$ cat config.mk
export PLATFORM = asap7
export DESIGN_NAME = alu_arbiter
export DESIGN_NICKNAME = d
export VERILOG_FILES = /design/src/rtl/alu_arbiter.sv
export SDC_FILE = /design/constraint.sdc
export NUM_CORES = 1
export LEC_CHECK = 0
export BUFFER_PORTS_ARGS = -buffer_cell BUFx4_ASAP7_75t_R
export CORE_MARGIN = 2
export CORE_UTILIZATION = 40
export CORNER = TC
export DETAILED_ROUTE_END_ITERATION = 7
export PLACE_DENSITY = 0.73
export SLEW_MARGIN = 0
export SYNTH_ARGS = -nofsm -noshare
export SYNTH_HDL_FRONTEND = slang
export SYNTH_SLANG_ARGS = --single-unit
$ cat constraint.sdc
# times in ps, capacitances in fF
create_clock -name i_clk -period 515 [get_ports i_clk]
set_clock_uncertainty 5 [all_clocks]
set_input_delay 25.75 -clock i_clk [delete_from_list [all_inputs] [get_ports i_clk]]
set_output_delay 25.75 -clock i_clk [all_outputs]
set_load 1 [all_outputs]
$ cat src/rtl/alu_arbiter.sv
// -----------------------------------------------------------------------------
// alu_arbiter
//   Shares one combinational RV32I ALU between two requesters:
//     req0 - integer-execute path
//     req1 - address / branch-compare path
//   Flow per operation: IDLE (accept) -> EXEC (ALU evaluates the registered
//   operands) -> RESP (registered result held until the owner consumes it).
//   Minimum three cycles per operation; no new request is taken while busy.
//
//   Optional build macro: ALU_ARB_FIXED_PRIO_EN
//     undefined (default): round-robin, requester not served last wins ties
//     defined            : req0 always wins ties, req1 served only when req0
//                          is idle
// -----------------------------------------------------------------------------
module alu_arbiter #(
  parameter int WIDTH = 32,
  parameter int OPC_W = 3
) (
  input  logic             i_clk,
  input  logic             i_rst_n,
  // requester 0
  input  logic             i_req0_vld,
  output logic             o_req0_rdy,
  input  logic [WIDTH-1:0] i_req0_a,
  input  logic [WIDTH-1:0] i_req0_b,
  input  logic [OPC_W-1:0] i_req0_opc,
  // requester 1
  input  logic             i_req1_vld,
  output logic             o_req1_rdy,
  input  logic [WIDTH-1:0] i_req1_a,
  input  logic [WIDTH-1:0] i_req1_b,
  input  logic [OPC_W-1:0] i_req1_opc,
  // responses
  output logic             o_rsp0_vld,
  input  logic             i_rsp0_rdy,
  output logic             o_rsp1_vld,
  input  logic             i_rsp1_rdy,
  output logic [WIDTH-1:0] o_rsp_rslt,
  output logic             o_rsp_zr,
  // external ALU
  output logic [WIDTH-1:0] o_alu_a,
  output logic [WIDTH-1:0] o_alu_b,
  output logic [OPC_W-1:0] o_alu_opc,
  input  logic [WIDTH-1:0] i_alu_rslt,
  input  logic             i_alu_zr,
  // status
  output logic             o_busy
);

  typedef enum logic [1:0] {
    ST_IDLE = 2'd0,
    ST_EXEC = 2'd1,
    ST_RESP = 2'd2
  } state_t;

  state_t           r_state;
  logic             r_last;      // requester that completed most recently
  logic             r_gnt;       // requester owning the in-flight operation
  logic [WIDTH-1:0] r_op_a;
  logic [WIDTH-1:0] r_op_b;
  logic [OPC_W-1:0] r_op_opc;
  logic [WIDTH-1:0] r_rsp_rslt;
  logic             r_rsp_zr;
  logic             r_rsp0_vld;
  logic             r_rsp1_vld;
  logic             r_busy;

  logic             w_pick1;     // 1: req1 would be granted, 0: req0
  logic             w_idle;
  logic             w_accept;
  logic             w_rsp_done;

  // Arbitration decision among the currently valid requesters.
  always_comb begin
    // NOTE: every signal written in always_comb gets a default first, so no
    // path can leave it unassigned and infer a latch.
    w_pick1 = 1'b0;
`ifdef ALU_ARB_FIXED_PRIO_EN
    w_pick1 = i_req1_vld && !i_req0_vld;
`else
    if (i_req0_vld && i_req1_vld) begin
      w_pick1 = !r_last;
    end else begin
      w_pick1 = i_req1_vld;
    end
`endif
  end

  // NOTE: the ready strobes are combinational, so they are qualified with the
  // reset input to make them drop the instant reset asserts, like the
  // registered outputs do.
  assign w_idle     = (r_state == ST_IDLE) && i_rst_n;
  assign o_req0_rdy = w_idle && i_req0_vld && !w_pick1;
  assign o_req1_rdy = w_idle && i_req1_vld &&  w_pick1;
  assign w_accept   = o_req0_rdy || o_req1_rdy;

  // Only the owner's ready completes a response; the other one is ignored.
  assign w_rsp_done = (r_rsp0_vld && i_rsp0_rdy) || (r_rsp1_vld && i_rsp1_rdy);

  // Operation sequencer: accept, execute for one cycle, hold the response.
  always_ff @(posedge i_clk or negedge i_rst_n) begin
    // NOTE: operand and result registers are reset too, because the ALU and
    // response buses are visible outputs that must read zero during reset.
    if (!i_rst_n) begin
      r_state    <= ST_IDLE;
      r_last     <= 1'b1;
      r_gnt      <= 1'b0;
      r_op_a     <= '0;
      r_op_b     <= '0;
      r_op_opc   <= '0;
      r_rsp_rslt <= '0;
      r_rsp_zr   <= 1'b0;
      r_rsp0_vld <= 1'b0;
      r_rsp1_vld <= 1'b0;
      r_busy     <= 1'b0;
    end else begin
      // NOTE: state is updated with non-blocking assignments so every
      // register samples values from before this edge.
      unique case (r_state)
        ST_IDLE: begin
          if (w_accept) begin
            r_gnt    <= w_pick1;
            r_op_a   <= w_pick1 ? i_req1_a   : i_req0_a;
            r_op_b   <= w_pick1 ? i_req1_b   : i_req0_b;
            r_op_opc <= w_pick1 ? i_req1_opc : i_req0_opc;
            r_busy   <= 1'b1;
            r_state  <= ST_EXEC;
          end
        end
        ST_EXEC: begin
          r_rsp_rslt <= i_alu_rslt;
          r_rsp_zr   <= i_alu_zr;
          r_rsp0_vld <= !r_gnt;
          r_rsp1_vld <=  r_gnt;
          r_state    <= ST_RESP;
        end
        ST_RESP: begin
          if (w_rsp_done) begin
            r_rsp0_vld <= 1'b0;
            r_rsp1_vld <= 1'b0;
            r_last     <= r_gnt;
            r_busy     <= 1'b0;
            r_state    <= ST_IDLE;
          end
        end
        default: begin
          r_state <= ST_IDLE;
        end
      endcase
    end
  end

  // The ALU sees the operand registers directly, so its inputs hold the last
  // operands outside EXEC instead of returning to zero.
  assign o_alu_a    = r_op_a;
  assign o_alu_b    = r_op_b;
  assign o_alu_opc  = r_op_opc;

  assign o_rsp_rslt = r_rsp_rslt;
  assign o_rsp_zr   = r_rsp_zr;
  assign o_rsp0_vld = r_rsp0_vld;
  assign o_rsp1_vld = r_rsp1_vld;
  assign o_busy     = r_busy;

endmodule

==> After elaboration in Yosys (flattened, before gate mapping) <==
Cells that the tools add are included.
{ "classes": {"n_eq_ne": 4, "mux": 12, "n_reduce_logical": 21} }
{ "ops": {"columns": ["op", "n"], "rows": [
  ["$mux W32", 2],
  ["$logic_and A1 B1 Y1", 8],
  ["$reduce_and A2 Y1", 4],
  ["$pmux W1 S2", 3],
  ["$pmux W2 S3", 1],
  ["$mux W2", 2],
  ["$ne A2 B2 Y1 const B", 2],
  ["$reduce_bool A2 Y1", 2],
  ["$logic_not A1 Y1", 3],
  ["$mux W1", 3],
  ["$mux W3", 1],
  ["$reduce_and A3 Y1", 1],
  ["$eq A2 B1 Y1 const B", 1],
  ["$eq A2 B2 Y1 const B", 1],
  ["$logic_not A2 Y1", 1],
  ["$logic_or A1 B1 Y1", 2]
]} }
{ "word_totals": {"ff_bits": 107, "input_bits": 173, "output_inout_bits": 105, "word_cells": 48} }

==> Logic depth before layout (Yosys ltp) <==
Gate-level depths: netlist of run 1.
{ "depth": {"word_depth": 7, "ltp_mapped": 6, "mapped_depth_nobuf": 4} }

==> Least setup slack after synthesis of run 1 <==
OpenSTA, ideal clock, no wires.
{ "synth_path": {"path_kind": "flip-flop to flip-flop", "startpoint": "register r_last", "endpoint": "register r_op_b[0] (netlist: o_alu_b[0])", "setup_ps": 18.8, "t_arrival_ps": 213.0, "t_required_ps": 491.2, "setup_slack_ps": 278.1, "path_stages_with_launch": 7, "path_buffers": 2, "synth_period_minus_slack_ps": 236.9, "path_cell_list": "DFFASRHQNx1 > INVx1 > AO21x1 > BUFx3 > BUFx2 > AO221x1 > OA21x2"} }
{ "synth_via": {"elab_chain_cells": 6, "word_cells_on_any_way": 8, "classes_between": "mux: 2; reduce/logical: 6"} }
{ "synth_lines": {"columns": ["element", "line_no", "rtl"], "rows": [
  ["from (decl)", "57", "logic r_last;"],
  ["from (signal assigned)", "141", "r_last <= r_gnt;"],
  ["$logic_not A1 Y1 *", "82", "w_pick1 = !r_last;"],
  ["$mux W1 *", "81", "if (i_req0_vld && i_req1_vld) begin"],
  ["$logic_not A1 Y1", "93", "assign o_req0_rdy = w_idle && i_req0_vld && !w_pick1;"],
  ["$logic_and A1 B1 Y1", "93", null],
  ["$logic_or A1 B1 Y1", "95", "assign w_accept = o_req0_rdy || o_req1_rdy;"],
  ["$reduce_and A2 Y1 (no line)", null, null],
  ["to (signal assigned)", "124", "r_op_b <= w_pick1 ? i_req1_b : i_req0_b;"],
  ["to (decl)", "60", "logic [WIDTH-1:0] r_op_b;"]
]} }
Mark *: on every way between the ends. The rest lies on a longest branch, timed or not.
A chain may end at the register's enable or synchronous reset.

==> Worst setup path in the final report of run 1 <==
{ "layout_path": {"startpoint": "register r_last", "endpoint": "register r_op_a[17] (netlist: o_alu_a[17])"} }
{ "layout_via": {"elab_chain_cells": 6, "word_cells_on_any_way": 8, "classes_between": "mux: 2; reduce/logical: 6"} }
{ "layout_lines": {"columns": ["element", "line_no", "rtl"], "rows": [
  ["$logic_not A1 Y1 *", "82", null],
  ["$mux W1 *", "81", null],
  ["$logic_not A1 Y1", "93", null],
  ["$logic_and A1 B1 Y1", "93", null],
  ["$logic_or A1 B1 Y1", "95", null],
  ["$reduce_and A2 Y1 (no line)", null, null],
  ["to (signal assigned)", "123", "r_op_a <= w_pick1 ? i_req1_a : i_req0_a;"],
  ["to (decl)", "59", "logic [WIDTH-1:0] r_op_a;"]
]} }
Marks and branches as above.

==> results by group, run 1 <==
Yosys
  • Gate Count Post-Synth: 547
  • FF+latch count, synth: about 110
  • Yosys warns: 1
  • Share of the yosys chip area belonging to registers: 51.2%
  • Mapped Area: between 70 and 80 sq um
  • Synth Area per Inst: 0.145 sq um
  • Cell variety after synth: 20

Critical path
  • WP data arrival: 383 ps
  • Crit path max fanout: 48
  • Worst Path Required: around 560 ps
  • Critical-path cell list: INVx1, NAND2x1, BUFx3, AO221x1, OA21x2
  • CP Launch Type: register
  • CP max stage delay: 70 ps
  • Critical path type: register to register
  • Critical-path top delay cell: BUFx3
  • CP Capture Type: register
  • FF-to-FF path depth: 5
  • R2r endpoint: o_alu_a[17]
  • R2R Path Start: r_last
  • Flop-to-flop setup slack: 176 ps

Clock tree
  • Clock latency on the worst-skew pair: approximately 66 ps
  • Root Buffer: BUFx4
  • H-tree level count: 3
  • Total CTS buffers: 9
  • CTS Buffer Depth: 2
  • Setup Buffers After CTS: 0
  • CTS tree: built
  • Post-CTS Hold Buffers: 138
  • Post-CTS sizing: 0
  • CTS clk-pin slew, worst paths: 29 ps
  • CTS sink count: 107

Route
  • Drt first-iter violations: 203
  • DRC violations left: 0
  • Remaining antenna violation count: 0
  • DR vias/cell: 6.21
  • Pre-antenna DRT Iters: 4
  • Drt total wl: 2.49 mm
  • Vias: a little over 7000
  • Wire length per cell: 2.16 microns

Final layout
  • Post-route insts no fill: 1152
  • Synth-to-layout area growth: 57.2%
  • Share of cells above drive strength 1: 55.1%
  • Nets: 1218
  • ANT cells: 0
  • Fin area: 124 sq um
  • Fillcell total: 990

Die
  • CORE AREA: 193 sq um
  • Die span in x: 18.1 microns
  • IO Pins: 278
  • Std-Cell Rows: 51
  • Initial Util: 41.1%
  • Die Y: 18.1 microns
  • Die ar.: 326 sq um

Power
  • Internal power: 0.871 mW
  • Pwr/cell area: approximately 10000 nW/um^2
  • Combinational Power Share: 50.8%
  • P_leak: between 90 and 100 nW
  • Max IR drop VDD: 2.59 mV
  • Clock power share: 11.7%
  • Switching power: 0.398 mW
  • Seq pwr share: 37.5%
  • Switching Share: 31.3%

Min path
  • Hold Crit Class: input port to register
  • Hold Path Cell Cnt: 4
  • Hold Path Origin: i_rsp1_rdy
  • Hold path endpoint: r_last

Timing
  • Hold slack: approximately 4.7 ps
  • Worst-Margin Slew: 224 ps
  • RSZ-0062 raised after global routing: no
  • Min Tclk post-route: 339 ps
  • Slew Viols, Final: 0
  • Max Fclk: 2950 MHz
  • Slew headroom: 29.9%
  • Fin crit share: 65.9%
  • Final count of negative-setup-slack endpoints: 0
  • Post-Route Setup TNS: 0 ps
  • Final hold vios: 0

GRT
  • GRT Total Usage: 9.05%
  • Grt ovf: 0
  • Vias in the first global route: between 6000 and 7000
  • Largest net degree at the start of global routing: 71
  • First-pass GRT wire length: 3.72 mm

Placement
  • I/O Buffers: 277
  • Post-DP HPWL: 1.80 mm
  • Placed insts: around 1000
  • DP Area: 112 sq um
  • RD Place Congestion: 0.559

Run
  • Max Cap Viol: 0

Run status
  • Run status: finished, final reports clean
## power by group through the flow
stage	Clock, mW	Combinational, mW	Sequential [mW]
global placement	0	0.626	0.480
floorplan	0	0.351	0.477
detailed placement	0	0.627	0.483
global route	0.158	0.678	0.482
CTS	0.151	0.650	0.475
finish	0.148	0.645	0.475
## sequential cells by signal (all words and copies together) (netlist names), 2 cells and up
name and flops:
o_alu_a 32, o_alu_b 32, o_rsp_rslt 32, o_alu_opc 3
r_state 2
## metrics by stage
step | worst slack, ps | utilization (%) | power [mW]
6_report | 176 | 64.6 | 1.27
5_1_grt | 164 | 64.6 | 1.32
4_1_cts | 183 | 64.6 | 1.28
3_5_place_dp | 169 | 58.4 | 1.11
3_3_place_gp | 171 | 58.4 | 1.11
2_1_floorplan | 278 | - | 0.828
## cells by family after synthesis
| logic type | after synthesis | synth area share, % |
|---|---|---|
| compound gates | 177 | 26.0 |
| buf+inv | 151 | 10.3 |
| other cells | 1 | 0.0552 |
| simple gates | 111 | 12.4 |
| flops | 107 | 51.2 |
## worst max-delay path, delay by kind of cell, from the launching register on
family / cells / cell delay (ps)
AOI/OAI and AO/OA: 2 / 64
and+or+nand+nor: 1 / 67
DFF: 1 / 68
buffers and inverters: 2 / 87
## synthesized netlist by cell type
cell / number / share of area, %
NAND2x1: 3 / 0.33
AND3x4: 1 / 0.26
DFFASRHQNx1: 107 / 51
TIEHIx1: 1 / 0.055
AOI22x1: 1 / 0.18
AO21x1: 37 / 4.1
AND3x1: 2 / 0.22
AND2x2: 69 / 7.6
BUFx3: 2 / 0.22
NOR2x1: 35 / 3.9
INVx1: 108 / 6.0
BUFx4f: 4 / 0.59
AO221x1: 67 / 12
OR2x2: 1 / 0.11
OAI21x1: 2 / 0.29
BUFx6f: 2 / 0.37
INVx2: 1 / 0.074
AO32x1: 2 / 0.29
OA21x2: 68 / 8.8
BUFx2: 34 / 3.1
## cell usage in the layout, fill, tap and decap left out
cell / Yosys / routed
BUFx3: 2 / 7
DFFASRHQNx1: 107 / 107
AND3x1: 2 / 2
NAND2x1: 3 / 3
OA21x2: 68 / 68
OR2x2: 1 / 1
AND3x4: 1 / 1
INVx4: 0 / 1
AO32x1: 2 / 2
BUFx8: 0 / 3
BUFx10: 0 / 2
BUFx4: 0 / 286
AO21x1: 37 / 37
AO221x1: 67 / 67
BUFx6f: 2 / 1
INVx1: 108 / 108
INVx3: 0 / 1
TIEHIx1: 1 / 107
OAI21x1: 2 / 2
AND2x2: 69 / 69
INVx2: 1 / 1
BUFx2: 34 / 138
NOR2x1: 35 / 35
AOI22x1: 1 / 1
## layout make-up
cell class / count / area (sq um) / area share [%]
repair buffers: 423 / 39.1 / 31.4
clock inverters: 2 / 0.160 / 0.129
flip-flops and latches: 107 / 40.6 / 32.6
well taps: 102 / 2.97 / 2.39
tie cells: 107 / 4.68 / 3.76
inverters: 109 / 4.78 / 3.84
clock buffers: 14 / 1.85 / 1.49
multi-input cells: 288 / 30.4 / 24.4
## worst max path at each step
stage / to / cells past startpoint / startpoint
5_1_grt: o_alu_a[17] / 5 / r_last
6_report: o_alu_a[17] / 5 / r_last
3_5_place_dp: o_alu_b[18] / 6 / i_rst_n
4_1_cts: o_req1_rdy / 4 / r_last
3_3_place_gp: o_alu_b[14] / 6 / i_rst_n
2_1_floorplan: o_alu_b[0] / 6 / r_last
## per-layer routing
metal | track usage, % | vias up | wire length, microns
M1 | - | 2700 | -
M2 | 18.7 | 3677 | 837
M3 | 15.6 | 608 | 1010
M4 | 6.13 | 165 | 434
M5 | 4.72 | 0 | 202
M6 | 0 | 0 | 0
M7 | 0 | - | 0
Note: power is estimated with default switching activity, not from simulation.
==> run 2: changes to the inputs <==
ABC_AREA = 1   (was unset)
PLACE_DENSITY = 0.71   (was 0.73)
clock period = 350 ps   (was 515 ps; I/O delays follow)
==> results by group, run 2 <==
Yosys
  • Synth Area per Inst: ~0.14 sq um
  • Ys flop type: DFFASRHQNx1
  • Asr flop ratio synth: 100%
  • Cell variety after synth: 19
  • Area leader, netlist: DFFASRHQNx1
  • Synth top area cells: DFFASRHQNx1 (44%), OAI21x1 (17%), NAND2x2 (9.7%)
  • Mapped Area: 93.2 sq um
  • Share of the synthesized area in the top cell type: 43.5%
  • FF+latch count, synth: ~110
  • Count leader, synth: INVx1
  • Gate Count Post-Synth: 685
  • Yosys warns: 1
  • Share of the yosys chip area belonging to registers: 43.5%
  • Commonest cells post-synth: INVx1 (180), OAI21x1 (139), DFFASRHQNx1 (107), NAND2x1 (78), NAND2x2 (62)

Timing
  • Final count of negative-setup-slack endpoints: 0
  • Slew Viols, Final: 0
  • Final hold vios: 0
  • Worst-Margin Slew: roughly 220 ps
  • Fin crit share: 92.4%
  • RSZ-0062 raised after global routing: no
  • Post-Route Setup TNS: 0 ps
  • Max Fclk: 3090 MHz
  • Slew headroom: 32.0%
  • Min Tclk post-route: 323 ps

Clock tree
  • CTS tree: built
  • CTS clk-pin slew, worst paths: 30 ps
  • CTS sink count: 107
  • Clock latency on the worst-skew pair: roughly 68 ps
  • CTS Buffer Depth: 2
  • Post-CTS sizing: 0
  • Total CTS buffers: 9
  • Root Buffer: BUFx4
  • Setup Buffers After CTS: 0
  • H-tree level count: 3

Critical path
  • CP Capture Type: register
  • CP max stage delay: 68 ps
  • Critical-path cell list: OAI21x1, BUFx10, NAND2x1, OAI21x1, BUFx2, OAI21x1, BUFx2
  • CP bufs+invs: 3
  • Worst Path Required: between 300 and 400 ps
  • Crit path max fanout: 60
  • Critical-path top delay cell: DFFASRHQNx1
  • CP Launch Type: register
  • Most frequent CP cell: OAI21x1
  • WP data arrival: 368 ps
  • Critical path type: register to register
  • Crit path max-delay family: buffers and inverters

GRT
  • GRT Total Usage: 8.29%
  • Largest net degree at the start of global routing: roughly 110
  • Grt ovf: 0
  • First-pass GRT wire length: 3.94 mm
  • Vias in the first global route: 7551

Final layout
  • Synth-to-layout area growth: 63.1%
  • ANT cells: 0
  • Nets: 1564
  • Core Util, Final: about two thirds
  • Fin area: 152 sq um
  • Commonest non-fill, non-tap cell in the layout: BUFx2
  • Fillcell total: 1097
  • Most frequent cells in the layout: BUFx2 (340), BUFx4 (286), INVx1 (180)
  • Share of cells above drive strength 1: roughly 50%

Power
  • Max IR drop VDD: 4.29 mV
  • P_leak: roughly 110 nW
  • Pwr/cell area: 14400 nW/um^2

Die
  • Die Y: 19.3 microns
  • Die ar.: between 300 and 400 sq um
  • Initial Util: 41.3%
  • CORE AREA: ~230 sq um
  • Die span in x: just under 20 microns
  • Std-Cell Rows: 55
  • IO Pins: 278

Placement
  • DP Area: 125 sq um
  • Post-DP HPWL: 1.93 mm
  • RD Place Congestion: approximately 0.54
  • I/O Buffers: 277

Route
  • DR vias/cell: 5.51
  • Pre-antenna DRT Iters: 4
  • Vias: 8303
  • Drt total wl: 2.63 mm
  • Remaining antenna violation count: 0
  • Drt first-iter violations: 83
  • Wire length per cell: 1.74 microns
  • DRC violations left: 0

Run
  • Max Cap Viol: 0

Min path
  • Hold Crit Class: input port to register

Run status
  • Run status: finished, final reports clean
[run 2: changes by cell type after synthesis, sizes merged, moves of 2 or more]
cell	delta
AO32	-2
OAI21	+137
AO21	-2
NOR2	-32
INV	+71
AOI21	+2
AND3	+31
OA21	-68
NAND2	+137
AND2	-69
AO221	-67
[run 2: area by class of cell]
type	instances	area, sq um	share of cell area [%]
Clock buffer	12	1.27	0.835
Inverter	180	7.87	5.18
Timing Repair Buffer	630	54.7	36.0
Clock inverter	4	0.598	0.393
Tap cell	110	3.21	2.11
Tie cell	107	4.68	3.08
Multi-Input combinational cell	356	39.0	25.7
Sequential cell	107	40.6	26.7
[run 2: cell families (layout without fill, tap and decap cells)]
group	count (synthesis)	count (layout)	synth area share [%]
DFF	107	107	43.5
AOI/OAI and AO/OA	178	178	21.3
buffers and inverters	221	826	14.5
other	1	107	0.0470
and+or+nand+nor	178	178	20.7
[run 2: path summary, 6_finish.rpt]
kind | start | end | slack (ps) | depth (start not counted)
min in group asynchronous | i_rst_n | o_alu_b[26] | 17 | 4
max reg2reg | r_last | o_alu_b[3] | 27 | 7
max in group asynchronous | i_rst_n | r_last | 249 | 4
min reg2reg | o_busy | o_busy | 50 | 1
min | i_req0_b[9] | o_alu_b[9] | 2 | 6
max | r_last | o_alu_b[3] | 27 | 7
[run 2: timing repair]
action	CTS	global route
endpoints found under the setup margin	0	0
endpoints found under the hold margin	197	94
hold buffers	236	102
[run 2: stage by stage]
stage	cells	hold WS (ps)	total power, mW	worst slack (ps)
after detailed placement	1152	46.0	1.81	71.1
after CTS	1404	-30.1	2.17	49.6
final	1506	1.63	2.19	26.7
after global placement	1152	45.8	1.80	72.2
after floorplan	791	-14.2	1.42	122
after global routing	1506	0.908	2.28	37.4
[run 2: tightest hold or removal path: cells and delay by family]
family	cells	cell delay, ps
buffers and inverters	3	48
AOI/OAI and AO/OA	2	16
and+or+nand+nor	1	10
[run 2: layer usage]
layer / global-route usage [%] / vias to the layer above / routed length, microns
M1: - / 3355 / -
M2: 14.7 / 4272 / 781
M3: 16.6 / 464 / 1280
M4: 3.69 / 208 / 270
M5: 5.74 / 2 / 281
M6: 0.0494 / 2 / 1
M7: 0.169 / - / 6
[run 2: power breakdown]
group | total [mW] | switching (mW) | internal [mW]
clock | 0.195 | 0.124 | 0.0710
sequential | 0.659 | 0.0543 | 0.605
combinational | 1.34 | 0.640 | 0.697
total | 2.19 | 0.818 | 1.37
==> run 3: changes to the inputs <==
PLACE_DENSITY = 0.67   (was 0.71)
==> results by group, run 3 (synthesized netlist as in run 2, its figures left out) <==
Power
  • Total power: 2.20 mW
  • Pwr/cell area: around 14000 nW/um^2
  • P_leak: 114 nW
  • Max IR drop VDD: 4.38 mV

Route
  • Pre-antenna DRT Iters: 2
  • Drt total wl: 2.60 mm
  • Remaining antenna violation count: 0
  • Drt first-iter violations: 107
  • Vias: 8191
  • DRC violations left: 0
  • Wire length per cell: 1.72 microns
  • DR vias/cell: 5.44

Die
  • IO Pins: 278
  • Die ar.: 371 sq um
  • Die Y: 19.3 microns
  • Die span in x: a little under 20 microns
  • Std-Cell Rows: 55
  • CORE AREA: 225 sq um
  • Initial Util: 41.3%

Clock tree
  • H-tree level count: 3
  • Clock latency on the worst-skew pair: 68 ps
  • CTS clk-pin slew, worst paths: 32 ps
  • CTS tree: built
  • Post-CTS sizing: 0
  • Root Buffer: BUFx4
  • CTS sink count: 107
  • Setup Buffers After CTS: 0
  • Total CTS buffers: 9
  • CTS Buffer Depth: 2

GRT
  • GRT Total Usage: between 8 and 9%
  • M3 Usage GRT: between 10% and 20%
  • Most Crowded Layer GR: M3
  • Largest net degree at the start of global routing: 108
  • M4 Use GR: 3.95%
  • Vias in the first global route: 7673
  • GR Util M2: roughly 15%
  • First-pass GRT wire length: 3.89 mm
  • Grt ovf: 0

Timing
  • Max Fclk: approximately 3100 MHz
  • Min Tclk post-route: 321 ps
  • Slew Viols, Final: 0
  • Final setup margin: 29.0 ps
  • Hold slack: between 2 and 3 ps
  • Worst-Margin Slew: 185 ps
  • RSZ-0062 raised after global routing: no
  • Final hold vios: 0
  • Post-Route Setup TNS: 0 ps
  • Fin crit share: 91.7%
  • Final count of negative-setup-slack endpoints: 0
  • Slew headroom: between 40 and 50%

Placement
  • Placed insts: 1150
  • Post-DP HPWL: 1.91 mm
  • I/O Buffers: roughly 280
  • Setup slack at placement: 78.4 ps
  • RD Place Congestion: 0.537

Critical path
  • Critical path type: register to output port
  • CP Capture Type: output port
  • CP Launch Type: register
  • WP data arrival: 298 ps
  • Worst Path Required: 328 ps
  • Crit path max fanout: 13

Final layout
  • Commonest non-fill, non-tap cell in the layout: BUFx2
  • Post-route insts no fill: 1507
  • Nets: 1565
  • Most frequent cells in the layout: BUFx2 (341), BUFx4 (286), INVx1 (180)
  • Synth-to-layout area growth: 63.4%
  • ANT cells: 0
  • Share of cells above drive strength 1: 50.9%

Run
  • Max Cap Viol: 0

Min path
  • Hold Crit Class: input port to async pin

Run status
  • Run status: finished, final reports clean
[run 3: worst paths after layout]
check	from	endpoint	slack, ps	depth (start not counted)
setup / recovery	r_last	o_req0_rdy	29	4
hold / removal	i_rst_n	o_alu_b[24]	3	3
setup reg to reg	r_last	o_alu_a[0]	39	7
hold reg to reg	o_busy	o_busy	51	1
max in group asynchronous	i_rst_n	r_last	265	3
min in group i_clk	i_req1_vld	r_gnt	8	6
[run 3: through the flow]
| step | util [%] | instance area (sq um) |
|---|---|---|
| after global placement | 55.6 | 125 |
| final | 67.5 | 152 |
| after CTS | 64.1 | 145 |
| after global routing | 67.5 | 152 |
| after floorplan | - | 97.8 |
| after detailed placement | 55.6 | 125 |
[run 3: area by class of cell]
type / count / area [sq um]
tie: 107 / 4.68
clock buffer: 11 / 1.30
multi-input combinational: 356 / 39.0
timing repair buffer: 631 / 54.8
fill: 1271 / 73.1
sequential: 107 / 40.6
clock inverter: 5 / 0.729
tap: 110 / 3.21
inverter: 180 / 7.87
[run 3: timing repair]
item                                    CTS  global route
hold buffers                            236           105
endpoints found under the setup margin    0             0
endpoints found under the hold margin   212           103
[run 3: per-layer routing]
metal,wire length (microns),up-vias,part of all wire (%)
M2,829,4142,32
M7,0,-,0
M5,277,4,11
M6,0,0,0
M4,272,204,10
M3,1220,484,47
M1,-,3357,-
[run 3: where the power goes]
| part | internal (mW) | switching [mW] | total (mW) |
|---|---|---|---|
| Sequential | 0.605 | 0.0545 | 0.659 |
| Combinational | 0.696 | 0.638 | 1.33 |
| Clock | 0.0776 | 0.130 | 0.208 |
[run 3: critical path, cell delays in order, from the launching register on]
cell         delay [ps]
DFFASRHQNx1          69
OAI21x1              53
BUFx3                51
AND3x1               30
BUFx4                25
